File: src/rtl/pipe_pkg.sv
`default_nettype none
// ============================================================================
//  Module      : pipe_pkg
//  Description : Shared constants and helpers for the pipe_reg_chain block.
//  Revision    : 1.0  initial release
// ============================================================================
package pipe_pkg;

    localparam int MODE_RIGID   = 0;
    localparam int MODE_ELASTIC = 1;

    // Width of a counter that can hold every value from 0 to depth.
    function automatic int occ_width(input int depth);
        return $clog2(depth + 1);
    endfunction

endpackage
`default_nettype wire

File: src/rtl/pipe_stage.sv
`default_nettype none
// ============================================================================
//  Module      : pipe_stage
//  Description : One slot of the register chain: valid bit plus data word.
//                The advance enable comes from the parent so that the same
//                slot serves both the rigid and the elastic chain.
//  Revision    : 1.0  initial release
// ============================================================================
module pipe_stage #(
    parameter int              WIDTH     = 32,
    parameter logic [WIDTH-1:0] RESET_VAL = '0
) (
    input  logic             clk,
    input  logic             rst_n,
    input  logic             i_flush,
    input  logic             i_adv,
    input  logic             i_src_v,
    input  logic [WIDTH-1:0] i_src_d,
    output logic             o_v,
    output logic [WIDTH-1:0] o_d,
    output logic             o_v_next
);

    logic             r_v;
    logic [WIDTH-1:0] r_d;
    logic             w_v_next;
    logic             w_load_d;

    // Next valid bit: flush clears, advance takes the source, otherwise hold.
    always_comb begin
        w_v_next = r_v;
        w_load_d = 1'b0;
        if (i_flush) begin
            w_v_next = 1'b0;
        end else if (i_adv) begin
            w_v_next = i_src_v;
            // Bubbles moving in leave the stale data word untouched.
            w_load_d = i_src_v;
        end
    end

    // Slot registers with synchronous active-low reset.
    always_ff @(posedge clk) begin
        if (!rst_n) begin
            r_v <= 1'b0;
            r_d <= RESET_VAL;
        end else begin
            r_v <= w_v_next;
            if (w_load_d) begin
                r_d <= i_src_d;
            end
        end
    end

    assign o_v      = r_v;
    assign o_d      = r_d;
    assign o_v_next = w_v_next;

endmodule
`default_nettype wire

File: src/rtl/pipe_reg_chain.sv
`default_nettype none
// ============================================================================
//  Module      : pipe_reg_chain
//  Description : DEPTH-stage stallable register chain with per-stage valid,
//                flush, ready/valid input handshake and occupancy count.
//                MODE selects rigid (whole chain freezes on stall) or
//                elastic (bubbles collapse behind a stalled output).
//  Revision    : 1.0  initial release
// ============================================================================
module pipe_reg_chain
    import pipe_pkg::*;
#(
    parameter int               WIDTH     = 32,
    parameter int               DEPTH     = 2,
    parameter int               MODE      = MODE_RIGID,
    parameter logic [WIDTH-1:0] RESET_VAL = '0
) (
    input  logic                         clk,
    input  logic                         rst_n,
    input  logic                         stall,
    input  logic                         flush,
    input  logic                         in_valid,
    output logic                         in_ready,
    input  logic [WIDTH-1:0]             data_input,
    output logic                         out_valid,
    output logic [WIDTH-1:0]             data_output,
    output logic [occ_width(DEPTH)-1:0]  occupancy
);

    localparam int c_occ_w = occ_width(DEPTH);

    if (DEPTH < 1 || DEPTH > 16) begin : g_bad_depth
        $error("pipe_reg_chain: DEPTH must be in 1..16");
    end

    logic [DEPTH-1:0]   w_v;
    logic [DEPTH-1:0]   w_v_next;
    logic [DEPTH-1:0]   w_adv;
    logic [DEPTH-1:0]   w_src_v;
    logic [WIDTH-1:0]   w_d     [DEPTH];
    logic [WIDTH-1:0]   w_src_d [DEPTH];
    logic               w_accept;
    logic               w_chain;
    logic [c_occ_w-1:0] w_occ_next;
    logic [c_occ_w-1:0] r_occ;

    // Advance enables: rigid freezes everything on stall; elastic lets a
    // stage move whenever anything downstream of it moves or it is a bubble.
    always_comb begin
        w_adv   = '0;
        w_chain = 1'b0;
        if (MODE == MODE_ELASTIC) begin
            w_chain          = ~stall | ~w_v[DEPTH-1];
            w_adv[DEPTH-1]   = w_chain;
            for (int i = DEPTH - 2; i >= 0; i--) begin
                w_chain  = w_chain | ~w_v[i];
                w_adv[i] = w_chain;
            end
        end else begin
            w_adv = {DEPTH{~stall}};
        end
    end

    assign in_ready = w_adv[0] & ~flush;
    assign w_accept = in_valid & in_ready;

    for (genvar gi = 0; gi < DEPTH; gi++) begin : g_stage
        if (gi == 0) begin : g_head
            assign w_src_v[gi] = w_accept;
            assign w_src_d[gi] = data_input;
        end else begin : g_body
            assign w_src_v[gi] = w_v[gi-1];
            assign w_src_d[gi] = w_d[gi-1];
        end

        pipe_stage #(
            .WIDTH     (WIDTH),
            .RESET_VAL (RESET_VAL)
        ) u_stage (
            .clk      (clk),
            .rst_n    (rst_n),
            .i_flush  (flush),
            .i_adv    (w_adv[gi]),
            .i_src_v  (w_src_v[gi]),
            .i_src_d  (w_src_d[gi]),
            .o_v      (w_v[gi]),
            .o_d      (w_d[gi]),
            .o_v_next (w_v_next[gi])
        );
    end

    // Popcount of the next valid vector so occupancy tracks v on the same edge.
    always_comb begin
        w_occ_next = '0;
        for (int i = 0; i < DEPTH; i++) begin
            w_occ_next = w_occ_next + c_occ_w'(w_v_next[i]);
        end
    end

    // Occupancy register, cleared with the valid bits on reset.
    always_ff @(posedge clk) begin
        if (!rst_n) begin
            r_occ <= '0;
        end else begin
            r_occ <= w_occ_next;
        end
    end

    assign occupancy   = r_occ;
    assign out_valid   = w_v[DEPTH-1];
    assign data_output = w_d[DEPTH-1];

endmodule
`default_nettype wire

File: config.mk
export PLATFORM = asap7
export DESIGN_NAME = pipe_reg_chain
export DESIGN_NICKNAME = d
export VERILOG_FILES = /design/src/rtl/pipe_pkg.sv /design/src/rtl/pipe_stage.sv /design/src/rtl/pipe_reg_chain.sv
export SDC_FILE = /design/constraint.sdc
export NUM_CORES = 1
export LEC_CHECK = 0
export BUFFER_PORTS_ARGS = -buffer_cell BUFx2_ASAP7_75t_R
export CORE_MARGIN = 1.2
export CORE_UTILIZATION = 50
export CORNER = TC
export DETAILED_ROUTE_END_ITERATION = 8
export PLACE_DENSITY = 0.81
export SLEW_MARGIN = 20
export SYNTH_ARGS = -nofsm -noshare
export SYNTH_HDL_FRONTEND = slang
export SYNTH_SLANG_ARGS = --single-unit
File: constraint.sdc
# times in ps, capacitances in fF
create_clock -name clk -period 220 [get_ports clk]
set_clock_uncertainty 5 [all_clocks]
set_input_delay 33 -clock clk [delete_from_list [all_inputs] [get_ports clk]]
set_output_delay 33 -clock clk [all_outputs]
set_load 3 [all_outputs]
==> results.ini, run 1 <==
[run_status]
status = completed

[cts]
cts_tree = done
cts_buffers = 9
clkTransAtPathRegs_ps = 32
postCtsSetupRepairBufs = 0
holdBufCountCts = 33
h-tree-depth = 3
clockRootBuffer = BUFx2
cts_max_path_buffers = 2
clock_latency_ps = 64
cts.repair.resized = 0
cts_sinks = 68

[sta]
rsz0062_at_grt = no
fmaxAchievable_ghz = 4.70
period_minus_slack_ps = 213
slew_headroom = 0.778
tightest_slew_ps = 71.1
setup_viol = 0
fin_ws_ps = 7.05
final.period_utilization = 0.968
finalSetupTns_ps = 0
finalHoldViolations = 0
finalMaxSlewViolations = 0
holdWs_ps = 4.71

[finish]
area_delta_synth_final_pct = 25.9
n_antenna_cell = 0
drive_gt1_frac = 0.488
nNetsFinal = 445
fillers = 413

[synth]
synth_fa_ha_area_frac = 0
synth_cell_types = 15
synth_xor_area_frac = 0
syn_area_um2 = 39.8
synth-compound-area-share = 0.271
yosys_warnings = 1
syn_avg_cell_area_um2 = 0.131
synth_seq_cells = 68
yosys.area_share.simple = 0.0939
synthCells = 304
synth-seq-area-share = 0.499
synth_comb_area_leader = compound AO/OA/AOI/OAI gates
syn_nets = 341

[placement]
pre_cts_ws_ps = 9.42
gp_congestion = 0.547
hpwl_um = 511
portBuffers = 72

[route]
wl_per_cell_um = 1.57
dr_total_vias = 2840
postRouteWirelength_um = 747
drt-vias-per-instance = 5.97
drc = 0
drtIter0Drc = 107
ant_nets = 0
drt_pre_antenna_iters = 4

[worst_setup_path]
crit_required_ps = 265
cp.arrival_ps = 258
worstSetupPathType = flip-flop to flip-flop
critPathMaxFanout = 34
slowest_delay_ps = 59
critical_path.cell_chain = OR3x1 > BUFx6f > NAND2x1 > OA211x2
cp-end-kind = flip-flop
cp-start-kind = flip-flop
crit_slowest_cell = DFFHQNx1

[floorplan]
placeableCoreArea_um2 = 76.5
fp.dieArea_um2 = 128
io_pins = 73
die_w_um = 11.3
start_util = 0.520
fp-row-count = 32
die_y_um = 11.3

[power_and_ir_drop]
total_power_mw = 0.745
p_per_area_nw_per_um2 = 14900
peakVddDrop_v = 0.00442
leakage_nw = 48.6

[grt]
grt_pass1_wl_mm = 1.22
grt_pass1_vias = 2877
overflow = 0
grt_max_degree = 35
grtUsageTotal = 0.0744

[hold_path]
worstHoldPathType = input port to flip-flop

[job]
cap_violations = 0

## path summary, 6_finish.rpt
| kind | start | endpoint | slack (ps) | cells past startpoint |
|---|---|---|---|---|
| worst max-delay path | g_stage[0].u_stage.o_v | g_stage[1].u_stage.o_d[28] | 7 | 4 |
| worst min-delay path | rst_n | g_stage[0].u_stage.o_v | 5 | 2 |
| worst max register to register | g_stage[0].u_stage.o_v | g_stage[1].u_stage.o_d[28] | 7 | 4 |
| worst min register to register | g_stage[0].u_stage.o_d[27] | g_stage[1].u_stage.o_d[27] | 62 | 2 |
## state kept, by name, indices dropped and copies added (netlist names)
signal               count
g_stage.u_stage.o_d     64
g_stage.u_stage.o_v      2
occupancy                2
## per-stage QoR
step | cells | cell area, µm² | utilization
after floorplan | 304 | 39.8 | -
after detailed placement | 428 | 45.8 | 0.598
after global placement | 428 | 45.8 | 0.598
final | 476 | 50.1 | 0.654
after CTS | 476 | 50.1 | 0.654
after global routing | 476 | 50.1 | 0.654
## kinds of logic (layout without fill, tap and decap cells)
kind of cell,count (synthesis),count (layout)
buffers and inverters,93,201
and+or+nand+nor,42,42
AOI/OAI and AO/OA,101,101
DFF,68,68
## cells in the final DEF, fill, tap and decap left out
cell      netlist  layout
AND2x2          2       2
AND3x1          3       3
AO21x1         34      34
BUFx10          0       3
BUFx2          15     114
BUFx24          0       1
BUFx3           4       6
BUFx4f          0       1
BUFx6f          1       5
DFFHQNx1       68      68
INVx1          70      70
INVx3           0       1
NAND2x1        33      33
NOR2x1          2       2
NOR2x2          1       1
OA211x2        65      65
OA21x2          2       2
OR3x1           1       1
## cell usage after synthesis (all sizes together)
cell,number,area (µm²)
DFFHQN,68,19.8
OA211,65,7.58
NOR2,3,0.321
INV,70,3.06
AO21,34,2.97
BUF,23,2.38
AND2,2,0.175
AND3,3,0.262
OR3,1,0.0875
NAND2,33,2.89
OA21,2,0.204
## layout make-up
cell class	instances	area (µm²)	area share
multi-input cells	143	14.5	0.290
clock buffers	14	1.82	0.0364
well taps	64	1.87	0.0373
inverters	70	3.06	0.0612
flip-flops and latches	68	19.8	0.396
clock inverters	1	0.0729	0.00146
repair buffers	116	8.91	0.178
## layer usage
layer / wire (µm) / track usage / up-vias
M7: 0 / 0 / -
M6: 0 / 0 / 0
M5: 51 / 0.0413 / 0
M4: 77 / 0.0281 / 53
M3: 352 / 0.145 / 145
M2: 266 / 0.151 / 1443
M1: - / - / 1199
## where the power goes
group          internal, mW  switching (mW)  total, mW
Sequential            0.379         0.00431      0.383
Combinational        0.0459          0.0365     0.0824
Clock                 0.153           0.127      0.280
Total                 0.577           0.168      0.745
## critical path: cells and delay by family, from the launching register on
| kind | cells | cell delay [ps] |
|---|---|---|
| buf+inv | 1 | 32 |
| flops | 1 | 59 |
| simple gates | 2 | 60 |
| compound gates | 1 | 29 |
Power figures use the tool's default switching activity.
==> inputs of run 2 (changes only) <==
--- a/config.mk
+++ b/config.mk
@@ -6,7 +6,7 @@
 export NUM_CORES = 1
 export LEC_CHECK = 0
 export BUFFER_PORTS_ARGS = -buffer_cell BUFx2_ASAP7_75t_R
-export CORE_MARGIN = 1.2
+export CORE_MARGIN = 1
 export CORE_UTILIZATION = 50
 export CORNER = TC
 export DETAILED_ROUTE_END_ITERATION = 8
==> run 2 against run 1 <==
Net effect: register-to-register slack improved by 3 ps; via count did not move; critical path type unchanged; non-clock buffer count is the same; core utilization is 0.15 points lower; clock-buffer cell count is 1 higher; sequential power is essentially flat; total power is 1.4% lower; critical endpoint unchanged.
==> results.ini, run 2 (synthesis gave the netlist of run 1 again) <==
[worst_setup_path]
crit_required_ps = 265  ; about the same
cp_num_cells = 4  ; unchanged
cp_top_family = simple AND/OR/NAND/NOR gates  ; unchanged
cp-start-kind = flip-flop  ; unchanged
critical_path.cell_chain = OR3x1 > BUFx6f > NAND2x1 > OA211x2  ; unchanged
path_buf_inv = 1  ; unchanged
worstSetupPathType = flip-flop to flip-flop  ; unchanged
cp.arrival_ps = 255  ; was 258 ps
critPathMaxFanout = 36  ; was 34
reg2reg_slack_ps = 10  ; was 7 ps
startpoint = g_stage[0].u_stage.o_v  ; unchanged
r2r-start = g_stage[0].u_stage.o_v  ; unchanged
slowest_delay_ps = 59  ; about the same
crit_slowest_cell = DFFHQNx1  ; unchanged
worstRegToRegCells = 4  ; unchanged
cp-end-kind = flip-flop  ; unchanged

[floorplan]
fp-row-count = 32  ; unchanged
fp.dieArea_um2 = 119  ; was 128 µm²
io_pins = 73  ; unchanged
die_w_um = 10.9  ; was 11.3 µm
placeableCoreArea_um2 = 76.5  ; unchanged
die_y_um = 10.9  ; was 11.3 µm
start_util = 0.520  ; unchanged

[sta]
tightest_slew_ps = 68.0  ; was 71.1 ps
final.period_utilization = 0.953  ; was 0.968
fmaxAchievable_ghz = 4.77  ; was 4.70 GHz
finalHoldViolations = 0  ; unchanged
finalMaxSlewViolations = 0  ; unchanged
setup_viol = 0  ; unchanged
slew_headroom = 0.788  ; was 0.778
finalSetupTns_ps = 0  ; unchanged
period_minus_slack_ps = 210  ; was 213 ps
rsz0062_at_grt = no  ; unchanged

[grt]
grt_pass1_vias = 2836  ; was 2,877
overflow = 0  ; unchanged
grt_max_degree = 37  ; was 35
grtUsageTotal = 0.0790  ; was 0.0744
grt_pass1_wl_mm = 1.22  ; about the same

[power_and_ir_drop]
sw_frac_of_total = 0.233  ; was 0.226
p_per_area_nw_per_um2 = 14700  ; was 14,900 nW/µm²
peakVddDrop_v = 0.00394  ; was 0.00442 V
p_switching_mw = 0.171  ; was 0.168 mW
p_comb_frac = 0.112  ; was 0.111
leakage_nw = 48.2  ; was 48.6 nW
power.share.clock = 0.366  ; was 0.376
seq_power_share = 0.521  ; was 0.514
p_int_mw = 0.563  ; was 0.577 mW
total_power_mw = 0.735  ; was 0.745 mW

[cts]
cts.repair.resized = 0  ; unchanged
clock_latency_ps = 64  ; about the same
h-tree-depth = 3  ; unchanged
cts_tree = done  ; unchanged
cts_buffers = 9  ; unchanged
cts_sinks = 68  ; unchanged
clkTransAtPathRegs_ps = 36  ; was 32 ps
postCtsSetupRepairBufs = 0  ; unchanged
holdBufCountCts = 33  ; unchanged
clockRootBuffer = BUFx2  ; unchanged
cts_max_path_buffers = 2  ; unchanged

[route]
drtIter0Drc = 119  ; was 107
postRouteWirelength_um = 748  ; was 747 µm
ant_nets = 0  ; unchanged
drt_pre_antenna_iters = 4  ; unchanged
dr_total_vias = 2840  ; unchanged
drc = 0  ; unchanged
wl_per_cell_um = 1.57  ; about the same
drt-vias-per-instance = 5.95  ; was 5.97

[finish]
n_antenna_cell = 0  ; unchanged
nNetsFinal = 445  ; unchanged
layout_common_cells = 114 x BUFx2, 70 x INVx1, 68 x DFFHQNx1  ; unchanged
largest_reg_flops = 64  ; unchanged
drive_gt1_frac = 0.489  ; was 0.488
area_delta_synth_final_pct = 25.6  ; was 25.9%
stdcell_area_um2 = 49.9  ; was 50.1 µm²
layout_commonest_cell = BUFx2  ; unchanged

[hold_path]
worstHoldPathType = input port to flip-flop  ; unchanged
hp-start = data_input[7]  ; was rst_n
hold_path_depth = 3  ; was 2

[job]
cap_violations = 0  ; unchanged

[placement]
hpwl_um = 505  ; was 511 µm
placed_cell_area_um2 = 45.7  ; was 45.8 µm²
portBuffers = 72  ; unchanged
gp_congestion = 0.513  ; was 0.547

[run_status]
status = completed  ; unchanged

[run 2: changes by cell type in the layout (fill, tap and decap cells not counted)]
cell / delta
BUFx3: +1
BUFx4f: +3
BUFx10: -2
BUFx6f: -1
[run 2: tightest hold or removal path, cell delays in order]
cell and delay (ps):
BUFx2 15, BUFx2 17, OA211x2 30
[run 2: metal layers]
layer  wire [µm]  up-vias  share of wire  GRT usage
M7             0        -              0          0
M6             0        0              0          0
M5            50        0          0.067     0.0462
M4            72       47          0.096     0.0257
M3           346      169           0.46      0.155
M2           279     1424           0.37      0.162
M1             -     1200              -          -
[run 2: cell type report]
class,instances,area (µm²)
Timing Repair Buffer,116,8.85
Clock inverter,1,0.0729
Tap cell,64,1.87
Fill cell,421,26.6
Sequential cell,68,19.8
Clock buffer,15,1.76
Multi-Input combinational cell,143,14.5
Inverter,70,3.06
[run 2: worst paths after layout]
path | end
max | g_stage[1].u_stage.o_d[28]
min reg2reg | g_stage[1].u_stage.o_d[8]
min | g_stage[0].u_stage.o_d[7]
max reg2reg | g_stage[1].u_stage.o_d[28]
[run 2: metrics by stage]
step,worst slack [ps],utilization,hold WS [ps],std cells
after global placement,15.6,0.597,63.7,428
after CTS,14.9,0.653,5.35,477
after global routing,4.02,0.653,1.98,477
final,10.2,0.653,6.45,477
after floorplan,16.6,-,41.9,304
after detailed placement,14.1,0.597,63.8,428
[run 2: power groups by stage]
stage | clock network [mW] | registers, mW | logic [mW]
after CTS | 0.271 | 0.383 | 0.0828
final | 0.269 | 0.383 | 0.0826
after floorplan | 0 | 0.399 | 0.0525
after global routing | 0.282 | 0.383 | 0.0870
after global placement | 0 | 0.399 | 0.0720
after detailed placement | 0 | 0.399 | 0.0726
==> inputs of run 3 (changes only) <==
--- a/config.mk
+++ b/config.mk
@@ -5,6 +5,7 @@
 export SDC_FILE = /design/constraint.sdc
 export NUM_CORES = 1
 export LEC_CHECK = 0
+export ABC_AREA = 1
 export BUFFER_PORTS_ARGS = -buffer_cell BUFx2_ASAP7_75t_R
 export CORE_MARGIN = 1
 export CORE_UTILIZATION = 50
==> run 3 against run 2 <==
Net effect: worst hold slack lost 0.42 ps; flip-flop and latch count unchanged; non-clock buffer count grew 35; largest cell class unchanged; largest power group unchanged.
==> results.ini, run 3 <==
[finish]
regArea_um2 = 19.8  ; unchanged
n_antenna_cell = 0  ; unchanged
multiInputGateArea_um2 = 16.8  ; was 14.5 µm²
final_cells = 479  ; was 477
largest_reg_flops = 64  ; unchanged
nNetsFinal = 445  ; unchanged
fillers = 400  ; was 421
layout_common_cells = 147 x BUFx2, 68 x DFFHQNx1, 38 x INVx1  ; was 114 x BUFx2, 70 x INVx1, 68 x DFFHQNx1
area_delta_synth_final_pct = 30.9  ; was 25.6%
stdcell_area_um2 = 53.3  ; was 49.9 µm²
layout_commonest_cell = BUFx2  ; unchanged
drive_gt1_frac = 0.496  ; was 0.489

[worst_setup_path]
cp-end-kind = output port  ; was flip-flop
critical_path.cell_chain = INVx1 > BUFx2  ; was OR3x1 > BUFx6f > NAND2x1 > OA211x2
cp.arrival_ps = 167  ; was 255 ps
slowest_delay_ps = 64  ; was 59 ps
crit_required_ps = 182  ; was 265 ps
critPathMaxFanout = 2  ; was 36
cp_top_family = flip-flops  ; was simple AND/OR/NAND/NOR gates
path_buf_inv = 2  ; was 1
worstRegToRegCells = 6  ; was 4
crit_slowest_cell = DFFHQNx1  ; unchanged
cp_num_cells = 2  ; was 4
cp-start-kind = flip-flop  ; unchanged
worstSetupPathType = flip-flop to output port  ; was flip-flop to flip-flop

[floorplan]
die_w_um = 11.0  ; was 10.9 µm
placeableCoreArea_um2 = 79.9  ; was 76.5 µm²
start_util = 0.510  ; was 0.520
fp.dieArea_um2 = 122  ; was 119 µm²
die_y_um = 11.0  ; was 10.9 µm
fp-row-count = 33  ; was 32
io_pins = 73  ; unchanged

[synth]
synthCells = 269  ; was 304
async_flop_share = 0  ; unchanged
synth_seq_cells = 68  ; unchanged
yosysTopAreaCell = DFFHQNx1  ; unchanged
synth_flop_cell = DFFHQNx1  ; unchanged
synth-seq-area-share = 0.487  ; was 0.499
yosysTopAreaCellShare = 0.487  ; was 0.499
yosysMostFrequentCell = DFFHQNx1  ; was INVx1
syn_avg_cell_area_um2 = 0.151  ; was 0.131 µm²
yosys_warnings = 1  ; unchanged
synth_area_leaders = DFFHQNx1 49%, AOI211x1 13%, AOI21x1 10%, OA21x2 8.3%, AND3x1 6.7%  ; was DFFHQNx1 50%, OA211x2 19%, INVx1 7.7%, AO21x1 7.5%, NAND2x1 7.3%
synth_cell_types = 18  ; was 15
syn_nets = 306  ; was 341
synth_common_cells = 68 x DFFHQNx1, 39 x INVx1, 35 x AOI21x1, 33 x OA21x2  ; was 70 x INVx1, 68 x DFFHQNx1, 65 x OA211x2, 34 x AO21x1, 33 x NAND2x1
syn_area_um2 = 40.7  ; was 39.8 µm²

[route]
drc = 0  ; unchanged
drt-vias-per-instance = 5.91  ; was 5.95
postRouteWirelength_um = 721  ; was 748 µm
dr_total_vias = 2830  ; was 2,840
routed-wl-m3_um = 330  ; was 346 µm
ant_nets = 0  ; unchanged
routed-wl-m4_um = 78  ; was 72 µm
drt_pre_antenna_iters = 2  ; was 4
wirelength_m2_um = 274  ; was 279 µm
wl_per_cell_um = 1.51  ; was 1.57 µm
drtIter0Drc = 76  ; was 119

[placement]
dpl.cell_count = 397  ; was 428
placed_cell_area_um2 = 47.2  ; was 45.7 µm²
portBuffers = 72  ; unchanged
hpwl_um = 494  ; was 505 µm
gp_congestion = 0.524  ; was 0.513

[sta]
finalSetupTns_ps = 0  ; unchanged
finalHoldViolations = 0  ; unchanged
final.period_utilization = 0.931  ; was 0.953
finalMaxSlewViolations = 0  ; unchanged
tightest_slew_ps = 63.1  ; was 68.0 ps
setup_viol = 0  ; unchanged
holdWs_ps = 6.03  ; was 6.45 ps
rsz0062_at_grt = no  ; unchanged
fmaxAchievable_ghz = 4.88  ; was 4.77 GHz
period_minus_slack_ps = 205  ; was 210 ps
slew_headroom = 0.803  ; was 0.788

[grt]
grt_max_degree = 37  ; unchanged
use_m3 = 0.137  ; was 0.155
grtUsageTotal = 0.0751  ; was 0.0790
grt_use_m2 = 0.164  ; was 0.162
gr-usage-m4 = 0.0319  ; was 0.0257
overflow = 0  ; unchanged
busiest_layer = M2  ; unchanged
grt_pass1_vias = 2824  ; was 2,836
grt_pass1_wl_mm = 1.20  ; was 1.22 mm

[cts]
clkTransAtPathRegs_ps = 36  ; about the same
cts.repair.resized = 0  ; unchanged
cts_sinks = 68  ; unchanged
clock_latency_ps = 64  ; about the same
cts_max_path_buffers = 2  ; unchanged
clockRootBuffer = BUFx2  ; unchanged
h-tree-depth = 3  ; unchanged
cts_buffers = 9  ; unchanged
cts_tree = done  ; unchanged

[hold_path]
worstHoldPathType = input port to flip-flop  ; unchanged
hold_path_depth = 3  ; unchanged

[run_status]
status = completed  ; unchanged

[power_and_ir_drop]
total_power_mw = 0.683  ; was 0.735 mW
peakVddDrop_v = 0.00327  ; was 0.00394 V
leakage_nw = 47.5  ; was 48.2 nW
p_per_area_nw_per_um2 = 12800  ; was 14,700 nW/µm²

[job]
cap_violations = 0  ; unchanged

run 3: power by group:
group,internal [mW],leakage [nW],switching [mW]
clock network,0.0792,1.39,0.129
registers,0.379,15.0,0.00823
logic,0.0466,31.1,0.0409
total,0.505,47.5,0.178
run 3: kinds of logic (layout without fill, tap and decap cells):
| kind of cell | count (synthesis) | count (layout) | share of synthesized area |
|---|---|---|---|
| buffers and inverters | 62 | 206 | 0.101 |
| AOI/OAI and AO/OA | 100 | 100 | 0.320 |
| and+or+nand+nor | 39 | 39 | 0.0917 |
| DFF | 68 | 68 | 0.487 |
run 3: metrics by stage:
stage | worst slack, ps | utilization
2_1_floorplan | 34.2 | -
3_5_place_dp | 13.1 | 0.590
5_1_grt | 6.03 | 0.667
4_1_cts | 15.0 | 0.657
3_3_place_gp | 17.5 | 0.590
6_report | 15.2 | 0.667
run 3: repair_timing:
item	in CTS	in global routing
endpoints found under the hold margin	35	11
setup endpoints to repair	0	0
hold buffers	55	11
setup buffers	0	0
run 3: final cells by class:
| cell class | count | area share |
|---|---|---|
| Clock buffer | 13 | 0.0211 |
| Timing Repair Buffer | 151 | 0.220 |
| Inverter | 39 | 0.0325 |
| Multi-Input combinational cell | 139 | 0.314 |
| Tap cell | 66 | 0.0361 |
| Clock inverter | 3 | 0.00410 |
| Sequential cell | 68 | 0.372 |
run 3: tightest hold or removal path: cells and delay by family:
family	cells	cell delay (ps)
and+or+nand+nor	1	23
buffers and inverters	1	21
AOI/OAI and AO/OA	1	13
run 3: worst paths after layout:
| check | start | to | slack, ps |
|---|---|---|---|
| max | g_stage[1].u_stage.o_d[19] | data_output[19] | 15 |
| min | stall | g_stage[1].u_stage.o_v | 6 |
| max reg2reg | g_stage[0].u_stage.o_v | occupancy[0] | 19 |
| min reg2reg | g_stage[1].u_stage.o_d[3] | g_stage[1].u_stage.o_d[3] | 52 |
run 3: per-layer routing:
layer | part of all wire | vias to the layer above
M1 | - | 1191
M2 | 0.38 | 1450
M3 | 0.46 | 143
M4 | 0.11 | 46
M5 | 0.053 | 0
M6 | 0 | 0
M7 | 0 | -
